$ cat src/rtl/switchbox_config_loader.sv
`default_nettype none
// ============================================================================
// Module   : switchbox_config_loader
// Brief    : Assembles a switch box configuration frame word-by-word into a
//            shadow register and commits it atomically to config_out.
//            Optional macro CONFIG_PARITY_EN adds a trailing parity word check.
// Revision : 1.0 - initial release
// ============================================================================
module switchbox_config_loader #(
  parameter int CONFIG_WIDTH = 160,
  parameter int DATA_WIDTH   = 8
) (
  input  logic                    clock,
  input  logic                    nreset,
  input  logic                    start,
  input  logic [DATA_WIDTH-1:0]   data_in,
  input  logic                    data_valid,
  output logic                    data_ready,
  output logic [CONFIG_WIDTH-1:0] config_out,
  output logic                    config_valid,
  output logic                    busy,
  output logic                    error
);

  localparam int WORDS = (CONFIG_WIDTH + DATA_WIDTH - 1) / DATA_WIDTH;
`ifdef CONFIG_PARITY_EN
  localparam int FRAME_WORDS = WORDS + 1;
`else
  localparam int FRAME_WORDS = WORDS;
`endif
  localparam int CNT_W = $clog2(FRAME_WORDS + 1);
  localparam logic [CNT_W-1:0] c_last_idx = CNT_W'(FRAME_WORDS - 1);

  localparam logic [1:0] S_IDLE   = 2'd0;
  localparam logic [1:0] S_LOAD   = 2'd1;
  localparam logic [1:0] S_CHECK  = 2'd2;
  localparam logic [1:0] S_COMMIT = 2'd3;

  logic [1:0]                  r_state;
  logic [1:0]                  w_next;
  logic [CNT_W-1:0]            r_count;
  logic [DATA_WIDTH-1:0]       r_shadow [WORDS];
  logic [WORDS*DATA_WIDTH-1:0] w_shadow_flat;
  logic [CONFIG_WIDTH-1:0]     r_config;
  logic                        r_config_valid;
  logic                        w_xfer;
  logic                        w_commit;
  logic                        w_check_ok;
  logic                        w_ready;
  logic                        w_busy;

  // A start in any state wins: the word presented alongside it is dropped.
  assign w_xfer   = w_ready && data_valid && !start;
  assign w_commit = (r_state == S_COMMIT) && !start;

  always_ff @(posedge clock or negedge nreset) begin
    if (!nreset) r_state <= S_IDLE;
    else         r_state <= w_next;
  end

  always_comb begin
    w_next = r_state;
    if (start) begin
      w_next = S_LOAD;
    end else begin
      case (r_state)
        S_IDLE:   w_next = S_IDLE;
        S_LOAD:   if (w_xfer && (r_count == c_last_idx)) w_next = S_CHECK;
        S_CHECK:  w_next = w_check_ok ? S_COMMIT : S_IDLE;
        S_COMMIT: w_next = S_IDLE;
        default:  w_next = S_IDLE;
      endcase
    end
  end

  always_comb begin
    w_ready = (r_state == S_LOAD);
    w_busy  = (r_state != S_IDLE);
  end

  always_ff @(posedge clock or negedge nreset) begin
    if (!nreset)     r_count <= '0;
    else if (start)  r_count <= '0;
    else if (w_xfer) r_count <= r_count + 1'b1;
  end

  // Parity word lands at index WORDS, which no shadow slot matches.
  for (genvar k = 0; k < WORDS; k++) begin : g_word
    always_ff @(posedge clock or negedge nreset) begin
      if (!nreset)
        r_shadow[k] <= '0;
      else if (w_xfer && (r_count == CNT_W'(k)))
        r_shadow[k] <= data_in;
    end
    assign w_shadow_flat[k*DATA_WIDTH +: DATA_WIDTH] = r_shadow[k];
  end

  always_ff @(posedge clock or negedge nreset) begin
    if (!nreset) begin
      r_config       <= '0;
      r_config_valid <= 1'b0;
    end else begin
      r_config_valid <= w_commit;
      if (w_commit) r_config <= w_shadow_flat[CONFIG_WIDTH-1:0];
    end
  end

`ifdef CONFIG_PARITY_EN
  localparam int TAIL_BITS = CONFIG_WIDTH - (WORDS - 1) * DATA_WIDTH;
  localparam logic [DATA_WIDTH-1:0] c_tail_mask = {DATA_WIDTH{1'b1}} >> (DATA_WIDTH - TAIL_BITS);

  logic [DATA_WIDTH-1:0] r_parity;
  logic [DATA_WIDTH-1:0] w_word_masked;
  logic                  r_error;

  // Folding the parity word into the running XOR leaves zero on a good frame.
  assign w_word_masked = (r_count == CNT_W'(WORDS - 1)) ? (data_in & c_tail_mask) : data_in;
  assign w_check_ok    = (r_parity == '0);

  always_ff @(posedge clock or negedge nreset) begin
    if (!nreset)     r_parity <= '0;
    else if (start)  r_parity <= '0;
    else if (w_xfer) r_parity <= r_parity ^ w_word_masked;
  end

  always_ff @(posedge clock or negedge nreset) begin
    if (!nreset)                                   r_error <= 1'b0;
    else if (start)                                r_error <= 1'b0;
    else if ((r_state == S_CHECK) && !w_check_ok)  r_error <= 1'b1;
  end

  assign error = r_error;
`else
  assign w_check_ok = 1'b1;
  assign error      = 1'b0;
`endif

  assign data_ready   = w_ready;
  assign busy         = w_busy;
  assign config_out   = r_config;
  assign config_valid = r_config_valid;

endmodule
`default_nettype wire

$ cat config.mk
export PLATFORM = asap7
export DESIGN_NAME = switchbox_config_loader
export DESIGN_NICKNAME = d
export VERILOG_FILES = /design/src/rtl/switchbox_config_loader.sv
export SDC_FILE = /design/constraint.sdc
export NUM_CORES = 1
export LEC_CHECK = 0
export ABC_CLOCK_PERIOD_IN_PS = 545
export BUFFER_PORTS_ARGS = -buffer_cell BUFx2_ASAP7_75t_R
export CAP_MARGIN = 20
export CORE_ASPECT_RATIO = 2
export CORE_MARGIN = 1.2
export CORE_UTILIZATION = 50
export CORNER = TC
export DETAILED_ROUTE_END_ITERATION = 8
export GPL_TIMING_DRIVEN = 0
export HOLD_SLACK_MARGIN = 15.0
export PLACE_DENSITY = 0.8
export SLEW_MARGIN = 20
export SYNTH_ARGS = -nofsm -noshare
export SYNTH_HDL_FRONTEND = slang
export SYNTH_SLANG_ARGS = --single-unit
$ cat constraint.sdc
# times in ps, capacitances in fF
create_clock -name clock -period 545 [get_ports clock]
set_clock_uncertainty 20 [all_clocks]
set_input_delay 81.75 -clock clock [delete_from_list [all_inputs] [get_ports clock]]
set_output_delay 81.75 -clock clock [all_outputs]
set_load 0.5 [all_outputs]
## Word level (Yosys, flattened, before mapping)

Index checks and enable logic that the tools add are counted.

- Bits in registers: 328
- Bits in latches: 0
- Memory bits (writable): 0
- Memory bits (read-only): 0
- Input bits: 12
- Memories: 0

- $add $sub $neg: 1
- Multiply operators: 0
- Divide/modulo/power cells: 0
- Order comparisons: 0
- Equal/unequal tests: 23
- Shifts and indexed selects: 0
- Mux-type cells: 5
- Bitwise operators: 0
- Reduce and logical (&&, ||, !) cells: 29

Operators by type and width:

| cell | count |
|---|---|
| $eq A5 B4 Y1 const B | 8 |
| $logic_and A1 B1 Y1 | 23 |
| $eq A5 B3 Y1 const B | 4 |
| $eq A5 B5 Y1 const B | 4 |
| $eq A5 B2 Y1 const B | 2 |
| $mux W5 | 2 |
| $pmux W2 S3 | 1 |
| $add A5 B1 Y5 const B | 1 |
| $eq A5 B1 Y1 const B | 1 |
| $logic_not A5 Y1 | 1 |
| $eq A2 B2 Y1 const B | 2 |
| $mux W2 | 2 |
| $reduce_bool A2 Y1 | 2 |
| $ne A3 B2 Y1 const B | 1 |
| $eq A2 B1 Y1 const B | 1 |
| $logic_not A2 Y1 | 1 |
| $reduce_or A2 Y1 | 1 |
| $logic_not A1 Y1 | 1 |

## Longest topological paths before layout

Gate-level depths: netlist (run 1).

- Depth in word-level cells: 7
- Depth in mapped cells: 8
- Mapped depth without buffers: 4

## Least setup slack after synthesis (run 1)

OpenSTA, ideal clock, no wires.

- Path type: input port to flip-flop
- From: input start
- To: register r_shadow[91] in the netlist's numbering
- Setup time: 18.8 ps
- Arrival time: 257.2 ps
- Path slack: 249.0 ps
- Stages on the path: 6
- Path buffers: 2
- Cell sequence: BUFx6f -> INVx3 -> AND5x2 -> BUFx2 -> AND5x1 -> AO21x2

- Longest elaborated chain between the ends: 3

Ends and longest elaborated chain:

| item | line | text |
|---|---|---|
| start: declaration | 15 | `input logic start,` |
| $logic_not A1 Y1 | 53 | `assign w_xfer = w_ready && data_valid && !start;` |
| $logic_and A1 B1 Y1 | 53 |  |
| $logic_and A1 B1 Y1 | 92 | `else if (w_xfer && (r_count == CNT_W'(k)))` |
| end signal: indexed assignment | 93 | `r_shadow[k] <= data_in;` |
| end: declaration | 42 | `logic [DATA_WIDTH-1:0] r_shadow [WORDS];` |

No other way between the ends.
A chain may end at the register's enable or synchronous reset.

## Worst setup path after layout (run 1)

- From: register r_state[0]
- To: output data_ready

- Longest elaborated chain between the ends: 1

Ends and longest elaborated chain:

| item | line | text |
|---|---|---|
| start: declaration | 39 | `logic [1:0] r_state;` |
| start signal: assignment | 58 | `else r_state <= w_next;` |
| $eq A2 B1 Y1 | 77 | `w_ready = (r_state == S_LOAD);` |
| end: declaration | 18 | `output logic data_ready,` |

No other way between the ends.

==> results of run 1 <==
## per-layer routing
layer | up-vias | share of wire | track usage
M5 | 0 | 0.019 | 0.01569
M7 | - | 0 | 0
M6 | 0 | 0 | 0
M2 | 8171 | 0.34 | 0.2476
M4 | 86 | 0.15 | 0.03246
M3 | 1173 | 0.49 | 0.2099
M1 | 5341 | - | -
## flip-flops by register name (all words and copies together) (netlist names)
register,cells
r_count,5
config_out,160
config_valid,1
r_state,2
r_shadow,160
## final timing paths
path	endpoint	cells after the start	from
min in group asynchronous	config_out[26]	4	nreset
max	data_ready	3	r_state[0]
min reg2reg	r_shadow[0]	1	r_shadow[0]
min	r_count[1]	4	start
max in group asynchronous	r_shadow[70]	5	nreset
max reg2reg	config_out[68]	6	r_state[0]
## cell type report
| cell class | instances | area (µm²) | share of cell area |
|---|---|---|---|
| sequential | 328 | 124.3 | 0.4834 |
| multi-input combinational | 698 | 68.53 | 0.2664 |
| timing repair buffer | 176 | 14.89 | 0.05788 |
| tie | 329 | 14.39 | 0.05595 |
| inverter | 312 | 13.71 | 0.05328 |
| buffer | 109 | 8.588 | 0.03339 |
| tap | 216 | 6.299 | 0.02449 |
| clock buffer | 22 | 5.817 | 0.02262 |
| clock inverter | 5 | 0.6561 | 0.002551 |
## worst min-delay path, stage by stage
cell and delay, ps:
BUFx2_ASAP7_75t_R 15, BUFx6f_ASAP7_75t_R 19, AOI21x1_ASAP7_75t_R 8, AO32x1_ASAP7_75t_R 18
## power groups by stage
stage	clock, W	combinational [W]	sequential, W
2_1_floorplan	0	0.000122	0.000521
3_3_place_gp	0	0.000153	0.000526
3_5_place_dp	0	0.000160	0.000525
4_1_cts	0.000466	0.000161	0.000514
5_1_grt	0.000483	0.000173	0.000514
6_report	0.000463	0.000166	0.000513
## kinds of logic (layout without fill, tap and decap cells)
family / count (synthesis) / count (layout) / synth area share
flops: 328 / 328 / 0.5777
compound gates: 332 / 332 / 0.1539
xor+xnor: 1 / 1 / 0.0007451
other cells: 2 / 329 / 0.0004064
simple gates: 365 / 365 / 0.1637
buf+inv: 421 / 624 / 0.1036
## cells in the final DEF (no fill, tap or decap)
| cell type | synthesis | layout |
|---|---|---|
| OA21x2_ASAP7_75t_R | 161 | 161 |
| AO21x1_ASAP7_75t_R | 81 | 81 |
| INVx1_ASAP7_75t_R | 310 | 310 |
| OR4x2_ASAP7_75t_R | 7 | 7 |
| NOR3x1_ASAP7_75t_R | 1 | 1 |
| OR3x1_ASAP7_75t_R | 3 | 3 |
| AND4x1_ASAP7_75t_R | 89 | 89 |
| AO32x1_ASAP7_75t_R | 2 | 2 |
| NAND2x1_ASAP7_75t_R | 170 | 170 |
| NOR2x1_ASAP7_75t_R | 1 | 1 |
| INVx4_ASAP7_75t_R | 0 | 1 |
| AO33x2_ASAP7_75t_R | 1 | 1 |
| BUFx8_ASAP7_75t_R | 0 | 7 |
| CKINVDCx6p67_ASAP7_75t_R | 0 | 1 |
| BUFx3_ASAP7_75t_R | 29 | 29 |
| INVx3_ASAP7_75t_R | 2 | 5 |
| OR5x1_ASAP7_75t_R | 2 | 2 |
| BUFx10_ASAP7_75t_R | 0 | 1 |
| OR4x1_ASAP7_75t_R | 1 | 1 |
| BUFx2_ASAP7_75t_R | 77 | 247 |
| BUFx16f_ASAP7_75t_R | 0 | 16 |
| AND3x1_ASAP7_75t_R | 45 | 45 |
| BUFx6f_ASAP7_75t_R | 3 | 3 |
| AND5x2_ASAP7_75t_R | 2 | 2 |
| AND2x2_ASAP7_75t_R | 7 | 7 |
| TIELOx1_ASAP7_75t_R | 1 | 1 |
| BUFx24_ASAP7_75t_R | 0 | 4 |
| TIEHIx1_ASAP7_75t_R | 1 | 328 |
| AO21x2_ASAP7_75t_R | 63 | 63 |
| OAI21x1_ASAP7_75t_R | 1 | 1 |
| AND5x1_ASAP7_75t_R | 33 | 33 |
| AOI21x1_ASAP7_75t_R | 23 | 23 |
| DFFASRHQNx1_ASAP7_75t_R | 328 | 328 |
| NAND3x1_ASAP7_75t_R | 4 | 4 |
| XNOR2x2_ASAP7_75t_R | 1 | 1 |
## per-stage QoR
step,power (W),instance area (µm²),utilization
2_1_floorplan,0.0006430,229.5,-
3_3_place_gp,0.0006793,247.9,0.5832
3_5_place_dp,0.0006848,249.8,0.5876
4_1_cts,0.001141,256.6,0.6035
5_1_grt,0.001171,257.2,0.6050
6_report,0.001141,257.2,0.6050
## what timing repair did
| action | in CTS | in global routing |
|---|---|---|
| setup buffers | 0 | 0 |
| endpoints found under the hold margin | 63 | 0 |
| hold buffers | 4 | 0 |
==> reports/qor.json, run 1 <==
{
  "power": {
    "seq_power_share": 0.449,
    "p_per_area_mw_per_mm2": 4438,
    "power_frac_comb": 0.145,
    "static-leakage-power_nw": 204.0,
    "intPower_w": 0.0007674,
    "clockPowerShare": 0.405,
    "ir_drop_uv": 3102,
    "switching_share": 0.3275,
    "switchingPower_w": 0.0003738
  },
  "sta": {
    "max_slew_margin": 0.5485,
    "worst_hold_slack_ps": 16.48,
    "post-route-worst-setup-slack_ps": 186.2,
    "max_freq_mhz": 2787,
    "timing_max_transition_violations_final": 0,
    "setup-tns-final_ps": 0,
    "grt_setup_unrepaired": "false",
    "fin_crit_ps": 358.8,
    "number_of_hold_violations_in_the_final_report": 0,
    "fin_crit_sh": 0.6583,
    "final-setup-viol-count": 0,
    "worst_slew_pin_tran_ps": 144.5
  },
  "cts": {
    "post_cts_resize_count": 0,
    "clkSlewWorstSetupHoldPaths_ps": 25,
    "cts-buffers-inserted": 16,
    "max-clock-path-buffers": 3,
    "clock_sinks": 328,
    "tritoncts": "built",
    "clk_latency_ps": 89,
    "h_tree_depth": 1,
    "root_buffer": "BUFx8_ASAP7_75t_R"
  },
  "logic_synthesis": {
    "ys_types": 29,
    "synth.cell_area_um2": 215.2,
    "ys_top_cells_by_area": "DFFASRHQNx1_ASAP7_75t_R 58%, OA21x2_ASAP7_75t_R 7.6%, NAND2x1_ASAP7_75t_R 6.9%",
    "synthTopCellsByCount": "328 x DFFASRHQNx1_ASAP7_75t_R, 310 x INVx1_ASAP7_75t_R, 170 x NAND2x1_ASAP7_75t_R, 161 x OA21x2_ASAP7_75t_R, 89 x AND4x1_ASAP7_75t_R",
    "synth_top_area_frac": 0.5777,
    "syn-mean-instance-area_um2": 0.1485,
    "synth-seq-area-share": 0.5777,
    "ys_seq_elements": 328,
    "synth_largest_area_cell": "DFFASRHQNx1_ASAP7_75t_R",
    "synth-main-ff-cell": "DFFASRHQNx1_ASAP7_75t_R",
    "postSynthCellCount": 1449,
    "synthesis.yosys.warnings": 1,
    "ys_async_sr_fraction": 1.000,
    "post-synth-top-count-cell": "DFFASRHQNx1_ASAP7_75t_R"
  },
  "critical_path": {
    "timing.critical_path.arrival_ps": 257,
    "path_buf_inv": 2,
    "crit_path_max_incr_delay_ps": 77,
    "worst_setup_path_start_kind": "flop",
    "ff2ff_setup_slack_ps": 200,
    "path_class": "flop to output pin",
    "critical_path.endpoint_type": "output pin",
    "timing.critical_path.fanout_max": 7,
    "required_ps": 443,
    "largest_delay_share_family_worst_path": "flip-flops",
    "worstPathCellList": "INVx1 > AND2x2 > BUFx2",
    "crit_slowest_cell": "DFFASRHQNx1_ASAP7_75t_R"
  },
  "floorplan": {
    "floorplan.rows": 108,
    "design.core.area_um2": 425.2,
    "horizontal_extent_of_the_die_um": 17.07,
    "die_height_um": 31.74,
    "num_io_pins": 176,
    "initial_core_util": 0.5063,
    "die_area_um2": 541.9
  },
  "place": {
    "post-place-cells": 2162,
    "pre_cts_slack_ps": 210.7,
    "place.detailed.hpwl_mm": 3.426,
    "port-buffer-count": 166,
    "place_congestion": 0.6173
  },
  "grt": {
    "via_count_of_the_first_global_routing_pass": 12960,
    "grtUsageTotal": 0.1028,
    "grt.overflow.total": 0,
    "grt_max_degree": 80,
    "global_route_wire_length_before_repair_mm": 7.159
  },
  "routing": {
    "via_per_inst": 6.729,
    "dr_total_vias": 14770,
    "final_routed_wirelength_across_all_metal_layers_mm": 4.687,
    "drt_drc_violations_left": 0,
    "wl_m3_mm": 2.303,
    "detail_route.wl_per_cell_um": 2.135,
    "postRouteAntennaNets": 0,
    "dr_wl_m4_um": 711,
    "wl_m2_mm": 1.581,
    "detailedRoute.firstIterationViolations": 303,
    "drtPass1Iterations": 4
  },
  "cells_and_area": {
    "finish.cell_count_without_fillers": 2195,
    "num-nets-final": 1982,
    "filler_cell_count": 2121,
    "antennaDiodeCount": 0,
    "flow.area_growth_from_synthesis_pct": 19.49,
    "drive_gt1_frac": 0.2809
  },
  "hold_path": {
    "hold_path_class": "input port to flop"
  },
  "run": {
    "maxCapViolations": 0
  },
  "status": {
    "status": "finished clean"
  }
}
(Power assumes the default switching activity.)
==> inputs of run 2 (changes only) <==
- ABC_CLOCK_PERIOD_IN_PS: 545 -> 290
- PLACE_DENSITY: 0.8 -> 0.83
- clock period: 545 -> 290 ps (I/O delays scaled with it)
==> run 2 against run 1 <==
Compared with the run above:
- the flow now finishes with violations (negative setup slack)
- die area unchanged
- largest power group unchanged
- cell area rose by 2.2%
- via count up 3.0%
- routed wire length grew 2.0%
==> reports/qor.json, run 2 (synthesized netlist as in run 1, its figures left out) <==
{
  "status": {
    "status": "finished, violations left",
    "failed_checks": "negative setup slack"
  },
  "floorplan": {
    "num_io_pins": {"value": 176, "change": "unchanged"},
    "die_area": {"value": 541.9, "unit": "µm²", "change": "unchanged"},
    "initial_core_util": {"value": 0.5063, "change": "unchanged"},
    "floorplan.rows": {"value": 108, "change": "unchanged"},
    "design.core.area": {"value": 425.2, "unit": "µm²", "change": "unchanged"},
    "horizontal_extent_of_the_die": {"value": 17.07, "unit": "µm", "change": "unchanged"},
    "die_height": {"value": 31.74, "unit": "µm", "change": "unchanged"}
  },
  "place": {
    "place_congestion": {"value": 0.6321, "change": "+2.4%"},
    "port-buffer-count": {"value": 166, "change": "unchanged"},
    "pre_cts_slack": {"value": -44.16, "unit": "ps", "change": "-254.9 ps"},
    "post-place-cells": {"value": 2162, "change": "unchanged"},
    "place.detailed.hpwl": {"value": 3.468, "unit": "mm", "change": "+1.2%"}
  },
  "cts": {
    "clkSlewWorstSetupHoldPaths": {"value": 18, "unit": "ps", "change": "-7 ps"},
    "clk_latency": {"value": 86, "unit": "ps", "change": "-3 ps"},
    "cts-buffers-inserted": {"value": 17, "change": "+1"},
    "h_tree_depth": {"value": 1, "change": "unchanged"},
    "max-clock-path-buffers": {"value": 3, "change": "unchanged"},
    "root_buffer": "BUFx8_ASAP7_75t_R",
    "tritoncts": "built",
    "clock_sinks": {"value": 328, "change": "unchanged"}
  },
  "critical_path": {
    "crit_path_max_incr_delay": {"value": 63, "unit": "ps", "change": "-14 ps"},
    "required": {"value": 348, "unit": "ps", "change": "-95 ps"},
    "cp_common_cell": "BUFx6f_ASAP7_75t_R",
    "timing.critical_path.fanout_max": {"value": 10, "change": "+3"},
    "worstPathCellList": "BUFx6f > INVx4 > OR5x1 > BUFx6f > OR4x2 > AO21x2",
    "worst_setup_path_start_kind": "flop",
    "critical_path.endpoint_type": "flop",
    "crit_slowest_cell": "DFFASRHQNx1_ASAP7_75t_R",
    "timing.critical_path.arrival": {"value": 363, "unit": "ps", "change": "+106 ps"},
    "path_class": "flop to flop"
  },
  "power": {
    "intPower": {"value": 0.001438, "unit": "W", "change": "+87%"},
    "static-leakage-power": {"value": 214.3, "unit": "nW", "change": "+5.0%"},
    "power_frac_comb": {"value": 0.153, "change": "+0.008"},
    "switching_share": {"value": 0.3325, "change": "+0.005034"},
    "switchingPower": {"value": 0.0007165, "unit": "W", "change": "+92%"},
    "ir_drop": {"value": 5420, "unit": "µV", "change": "+75%"},
    "clockPowerShare": {"value": 0.400, "change": "-0.005"},
    "seq_power_share": {"value": 0.447, "change": "-0.002"},
    "p_per_area": {"value": 8194, "unit": "mW/mm²", "change": "+85%"}
  },
  "routing": {
    "via_per_inst": {"value": 6.808, "change": "+1.2%"},
    "drtPass1Iterations": {"value": 4, "change": "unchanged"},
    "wl_m2": {"value": 1.545, "unit": "mm", "change": "-2.3%"},
    "dr_wl_m4": {"value": 793, "unit": "µm", "change": "+12%"},
    "detailedRoute.firstIterationViolations": {"value": 344, "change": "+14%"},
    "postRouteAntennaNets": {"value": 0, "change": "unchanged"},
    "drt_drc_violations_left": {"value": 0, "change": "unchanged"},
    "dr_total_vias": {"value": 15210, "change": "+3.0%"},
    "wl_m3": {"value": 2.337, "unit": "mm", "change": "+1.5%"},
    "final_routed_wirelength_across_all_metal_layers": {"value": 4.781, "unit": "mm", "change": "+2.0%"},
    "detail_route.wl_per_cell": {"value": 2.140, "unit": "µm", "change": "+0.22%"}
  },
  "cells_and_area": {
    "flow.area_growth_from_synthesis_pct": 22.16,
    "drive_gt1_frac": {"value": 0.3018, "change": "+0.02083"},
    "antennaDiodeCount": {"value": 0, "change": "unchanged"},
    "postLayoutCoreUtil": {"value": 0.6185, "change": "+0.01348"},
    "final_cell_mix": "328 x DFFASRHQNx1_ASAP7_75t_R, 328 x TIEHIx1_ASAP7_75t_R, 307 x INVx1_ASAP7_75t_R",
    "finish.cell_count_without_fillers": {"value": 2234, "change": "+1.8%"},
    "num-nets-final": {"value": 2020, "change": "+1.9%"}
  },
  "grt": {
    "global_route_wire_length_before_repair": {"value": 7.219, "unit": "mm", "change": "+0.84%"},
    "grt_max_degree": {"value": 81, "change": "+1.3%"},
    "via_count_of_the_first_global_routing_pass": {"value": 13040, "change": "+0.60%"},
    "grtUsageTotal": {"value": 0.1035, "change": "+0.0006763"},
    "grt.overflow.total": {"value": 0, "change": "unchanged"}
  },
  "sta": {
    "worst_hold_slack": {"value": 22.34, "unit": "ps", "change": "+5.856 ps"},
    "grt_setup_unrepaired": "true",
    "fin_crit_sh": 1.051,
    "number_of_hold_violations_in_the_final_report": {"value": 0, "change": "unchanged"},
    "max_freq_mhz": 3280,
    "timing_max_transition_violations_final": {"value": 0, "change": "unchanged"},
    "post-route-worst-setup-slack": {"value": -14.91, "unit": "ps", "change": "-201.1 ps"},
    "max_slew_margin": {"value": 0.5294, "change": "-0.01910"},
    "fin_crit_ps": 304.9,
    "final-setup-viol-count": {"value": 78, "change": "+78"},
    "worst_slew_pin_tran": {"value": 150.6, "unit": "ps", "change": "+6.112 ps"},
    "setup-tns-final": {"value": -598.4, "unit": "ps", "change": "-598.4 ps"}
  },
  "hold_path": {
    "hold_path_class": "input port to async pin"
  },
  "run": {
    "maxCapViolations": {"value": 0, "change": "unchanged"}
  }
}
## run 2: changes by cell type in the layout (fill, tap and decap cells not counted), moves of 2 or more
| cell | before | now |
|---|---|---|
| BUFx3_ASAP7_75t_R | 29 | 39 |
| NAND3x2_ASAP7_75t_R | 0 | 3 |
| NAND3x1_ASAP7_75t_R | 4 | 1 |
| AND5x2_ASAP7_75t_R | 2 | 5 |
| INVx1_ASAP7_75t_R | 310 | 307 |
| BUFx4f_ASAP7_75t_R | 0 | 13 |
| AND5x1_ASAP7_75t_R | 33 | 30 |
| INVx2_ASAP7_75t_R | 0 | 3 |
| BUFx2_ASAP7_75t_R | 247 | 245 |
| NAND2x1_ASAP7_75t_R | 170 | 166 |
| NAND2x2_ASAP7_75t_R | 0 | 4 |
| BUFx6f_ASAP7_75t_R | 3 | 20 |
## run 2: cell type report
type,instances,area [µm²]
fill,1967,162.2
sequential,328,124.3
multi-input combinational,698,69.75
timing repair buffer,213,17.66
tie,329,14.39
inverter,312,13.76
buffer,109,10.32
tap,216,6.299
clock buffer,21,5.511
clock inverter,8,0.9040
## run 2: critical path, delay by kind of cell (launching register included)
| kind | cells | cell delay, ps |
|---|---|---|
| flops | 1 | 63 |
| buf+inv | 3 | 61 |
| compound gates | 1 | 34 |
| simple gates | 2 | 112 |
## run 2: through the flow
| stage | instance area, µm² | power [W] |
|---|---|---|
| after global placement | 247.9 | 0.001275 |
| after floorplan | 229.5 | 0.001208 |
| after global routing | 262.9 | 0.002212 |
| after CTS | 260.3 | 0.002146 |
| final | 262.9 | 0.002155 |
| after detailed placement | 249.8 | 0.001285 |
## run 2: routing by layer
layer,up-vias,GRT usage,part of all wire
M7,-,0,0
M6,0,0,0
M5,2,0.01760,0.022
M4,92,0.03188,0.17
M3,1435,0.2093,0.49
M2,8264,0.2507,0.32
M1,5415,-,-
## run 2: power by group through the flow
stage / combinational (W) / sequential [W] / clock [W]
global route: 0.000343 / 0.000967 / 0.000903
detailed placement: 0.000299 / 0.000986 / 0
finish: 0.000329 / 0.000964 / 0.000861
global placement: 0.000287 / 0.000988 / 0
CTS: 0.000316 / 0.000965 / 0.000865
floorplan: 0.000230 / 0.000979 / 0
## run 2: repair_timing
| item | CTS | global route |
|---|---|---|
| pin swaps | 7 | 8 |
| cloned | 0 | 2 |
| hold buffers | 32 | 0 |
| setup buffers | 7 | 2 |
| endpoints found under the hold margin | 287 | 0 |
| endpoints found under the setup margin | 315 | 320 |
## run 2: final timing paths
kind                            slack (ps)  cells past startpoint    startpoint             end
min in group clock                      22                      5    data_in[1]    r_shadow[65]
worst max-delay path                   -15                      6    r_state[1]    r_shadow[62]
worst min register to register          41                      1  r_shadow[80]    r_shadow[80]
max in group asynchronous                9                      9        nreset  config_out[96]
worst max register to register         -15                      6    r_state[1]    r_shadow[62]
worst min-delay path                    22                      6        nreset  config_out[46]
==> inputs of run 3 (changes only) <==
--- a/constraint.sdc
+++ b/constraint.sdc
@@ -5,2 +5,2 @@
 set_output_delay 43.5 -clock clock [all_outputs]
-set_load 0.5 [all_outputs]
+set_load 10 [all_outputs]
==> run 3 against run 2 <==
Compared with the run above:
- via count down 0.18%
- core utilization hardly changed
- the run still ends with negative setup slack unresolved
- register-to-register slack better by 4 ps
- largest power group unchanged
- flip-flop and latch count unchanged
==> reports/qor.json, run 3 (synthesized netlist as in run 1, its figures left out) <==
{
  "power": {
    "p_per_area": {"value": 8221, "unit": "mW/mm²", "change": "+0.33%"},
    "static-leakage-power": {"value": 214.4, "unit": "nW", "change": "about the same"},
    "finalPower": {"value": 0.002160, "unit": "W", "change": "+0.27%"},
    "ir_drop": {"value": 5440, "unit": "µV", "change": "+0.36%"}
  },
  "sta": {
    "max_slew_margin": {"value": 0.5285, "change": "-0.0009580"},
    "fin_crit": {"value": 300.6, "unit": "ps", "change": "-4.265 ps"},
    "fin_crit_sh": {"value": 1.037, "change": "-0.01471"},
    "post-route-worst-setup-slack": {"value": -10.64, "unit": "ps", "change": "+4.265 ps"},
    "timing_max_transition_violations_final": {"value": 0, "change": "unchanged"},
    "worst_hold_slack": {"value": 22.30, "unit": "ps", "change": "-0.03980 ps"},
    "grt_setup_unrepaired": "true",
    "worst_slew_pin_tran": {"value": 150.9, "unit": "ps", "change": "+0.3068 ps"},
    "setup-tns-final": {"value": -328.4, "unit": "ps", "change": "+270.0 ps"},
    "max_freq": {"value": 3326, "unit": "MHz", "change": "+1.4%"},
    "number_of_hold_violations_in_the_final_report": {"value": 0, "change": "unchanged"},
    "final-setup-viol-count": {"value": 63, "change": "-19%"}
  },
  "routing": {
    "dr_wl_m4": {"value": 789, "unit": "µm", "change": "-0.50%"},
    "detailedRoute.firstIterationViolations": {"value": 359, "change": "+4.4%"},
    "detail_route.wl_per_cell": {"value": 2.139, "unit": "µm", "change": "about the same"},
    "wl_m3": {"value": 2.336, "unit": "mm", "change": "about the same"},
    "via_per_inst": {"value": 6.795, "change": "-0.18%"},
    "drt_drc_violations_left": {"value": 0, "change": "unchanged"},
    "postRouteAntennaNets": {"value": 0, "change": "unchanged"},
    "final_routed_wirelength_across_all_metal_layers": {"value": 4.778, "unit": "mm", "change": "about the same"},
    "dr_total_vias": {"value": 15180, "change": "-0.18%"},
    "wl_m2": {"value": 1.547, "unit": "mm", "change": "+0.13%"},
    "drtPass1Iterations": {"value": 6, "change": "+2"}
  },
  "critical_path": {
    "worst_setup_path_start_kind": "flop",
    "path_class": "flop to flop",
    "timing.critical_path.arrival": {"value": 356, "unit": "ps", "change": "-6 ps"},
    "required": {"value": 346, "unit": "ps", "change": "-2 ps"},
    "critical_path.endpoint_type": "flop",
    "timing.critical_path.fanout_max": {"value": 10, "change": "unchanged"}
  },
  "grt": {
    "grt_max_degree": {"value": 81, "change": "unchanged"},
    "grt.overflow.total": {"value": 0, "change": "unchanged"},
    "global_route_wire_length_before_repair": {"value": 7.223, "unit": "mm", "change": "about the same"},
    "via_count_of_the_first_global_routing_pass": {"value": 13060, "change": "+0.15%"},
    "grtUsageTotal": {"value": 0.1036, "change": "about the same"}
  },
  "cells_and_area": {
    "flow.area_growth_from_synthesis": {"value": 22.08, "unit": "%", "change": "about the same"},
    "antennaDiodeCount": {"value": 0, "change": "unchanged"},
    "num-nets-final": {"value": 2020, "change": "unchanged"},
    "final_cell_mix": "328 x DFFASRHQNx1_ASAP7_75t_R, 328 x TIEHIx1_ASAP7_75t_R, 307 x INVx1_ASAP7_75t_R",
    "finish.cell_count_without_fillers": {"value": 2234, "change": "unchanged"},
    "drive_gt1_frac": {"value": 0.3023, "change": "+0.0004955"}
  },
  "place": {
    "port-buffer-count": {"value": 166, "change": "unchanged"},
    "post-place-cells": {"value": 2162, "change": "unchanged"},
    "place_congestion": {"value": 0.6321, "change": "unchanged"},
    "place.detailed.hpwl": {"value": 3.468, "unit": "mm", "change": "unchanged"}
  },
  "cts": {
    "cts-buffers-inserted": {"value": 17, "change": "unchanged"},
    "clk_latency": {"value": 86, "unit": "ps", "change": "about the same"},
    "clock_sinks": {"value": 328, "change": "unchanged"},
    "root_buffer": "BUFx8_ASAP7_75t_R",
    "h_tree_depth": {"value": 1, "change": "unchanged"},
    "clkSlewWorstSetupHoldPaths": {"value": 19, "unit": "ps", "change": "about the same"},
    "tritoncts": "built",
    "max-clock-path-buffers": {"value": 3, "change": "unchanged"}
  },
  "status": {
    "failed_checks": "negative setup slack",
    "status": "finished, violations left"
  },
  "hold_path": {
    "hold_path_class": "input port to flop"
  },
  "floorplan": {
    "design.core.area": {"value": 425.2, "unit": "µm²", "change": "unchanged"},
    "initial_core_util": {"value": 0.5063, "change": "unchanged"},
    "floorplan.rows": {"value": 108, "change": "unchanged"},
    "horizontal_extent_of_the_die": {"value": 17.07, "unit": "µm", "change": "unchanged"},
    "die_area": {"value": 541.9, "unit": "µm²", "change": "unchanged"},
    "die_height": {"value": 31.74, "unit": "µm", "change": "unchanged"},
    "num_io_pins": {"value": 176, "change": "unchanged"}
  },
  "run": {
    "maxCapViolations": {"value": 0, "change": "unchanged"}
  }
}
-- run 3: power breakdown --
group	internal [W]	total (W)	leakage [nW]	switching, W
registers	0.000906	0.000964	48.1	0.0000576
clock network	0.000412	0.000862	9.37	0.000450
logic	0.000119	0.000334	157	0.000215
-- run 3: repair_timing --
| item | 4_1_cts | 5_1_grt |
|---|---|---|
| hold buffers | 32 | 0 |
| endpoints found under the setup margin | 316 | 328 |
| cloned | 0 | 2 |
| pin swaps | 7 | 5 |
| endpoints found under the hold margin | 287 | 0 |
| setup buffers | 8 | 1 |
-- run 3: path summary, 6_finish.rpt --
kind / from / cells after the start / to / slack (ps)
hold / removal: data_in[7] / 5 / r_shadow[95] / 22
min in group asynchronous: nreset / 6 / config_out[46] / 22
hold reg to reg: r_shadow[94] / 2 / config_out[70] / 41
setup reg to reg: r_state[0] / 5 / r_shadow[62] / -11
setup / recovery: r_state[0] / 5 / r_shadow[62] / -11
max in group asynchronous: nreset / 9 / config_out[96] / 15
-- run 3: final cells by class --
type,count,area (µm²)
clock inverter,8,0.9040
timing repair buffer,213,17.73
multi-input combinational,698,69.55
sequential,328,124.3
tie,329,14.39
inverter,312,13.76
fill,1968,162.4
tap,216,6.299
clock buffer,21,5.511
buffer,109,10.29
-- run 3: critical path: stages (launching register included) --
cell and delay, ps:
DFFASRHQNx1_ASAP7_75t_R 69, BUFx3_ASAP7_75t_R 29, OR5x1_ASAP7_75t_R 50, BUFx6f_ASAP7_75t_R 26, OR4x2_ASAP7_75t_R 61, AO21x2_ASAP7_75t_R 34
-- run 3: layer usage --
metal / track usage / share of wire / vias up
M7: 0 / 0 / -
M6: 0 / 0 / 0
M5: 0.01760 / 0.022 / 0
M4: 0.03144 / 0.17 / 92
M3: 0.2097 / 0.49 / 1439
M2: 0.2509 / 0.32 / 8235
M1: - / - / 5415
-- run 3: stage by stage --
| stage | worst slack, ps | instance area [µm²] | util |
|---|---|---|---|
| after CTS | -6.595 | 260.6 | 0.6129 |
| after global placement | -369.9 | 247.9 | 0.5832 |
| final | -10.64 | 262.8 | 0.6181 |
| after floorplan | 0.6642 | 229.5 | - |
| after detailed placement | -44.16 | 249.8 | 0.5876 |
| after global routing | -13.29 | 262.8 | 0.6181 |
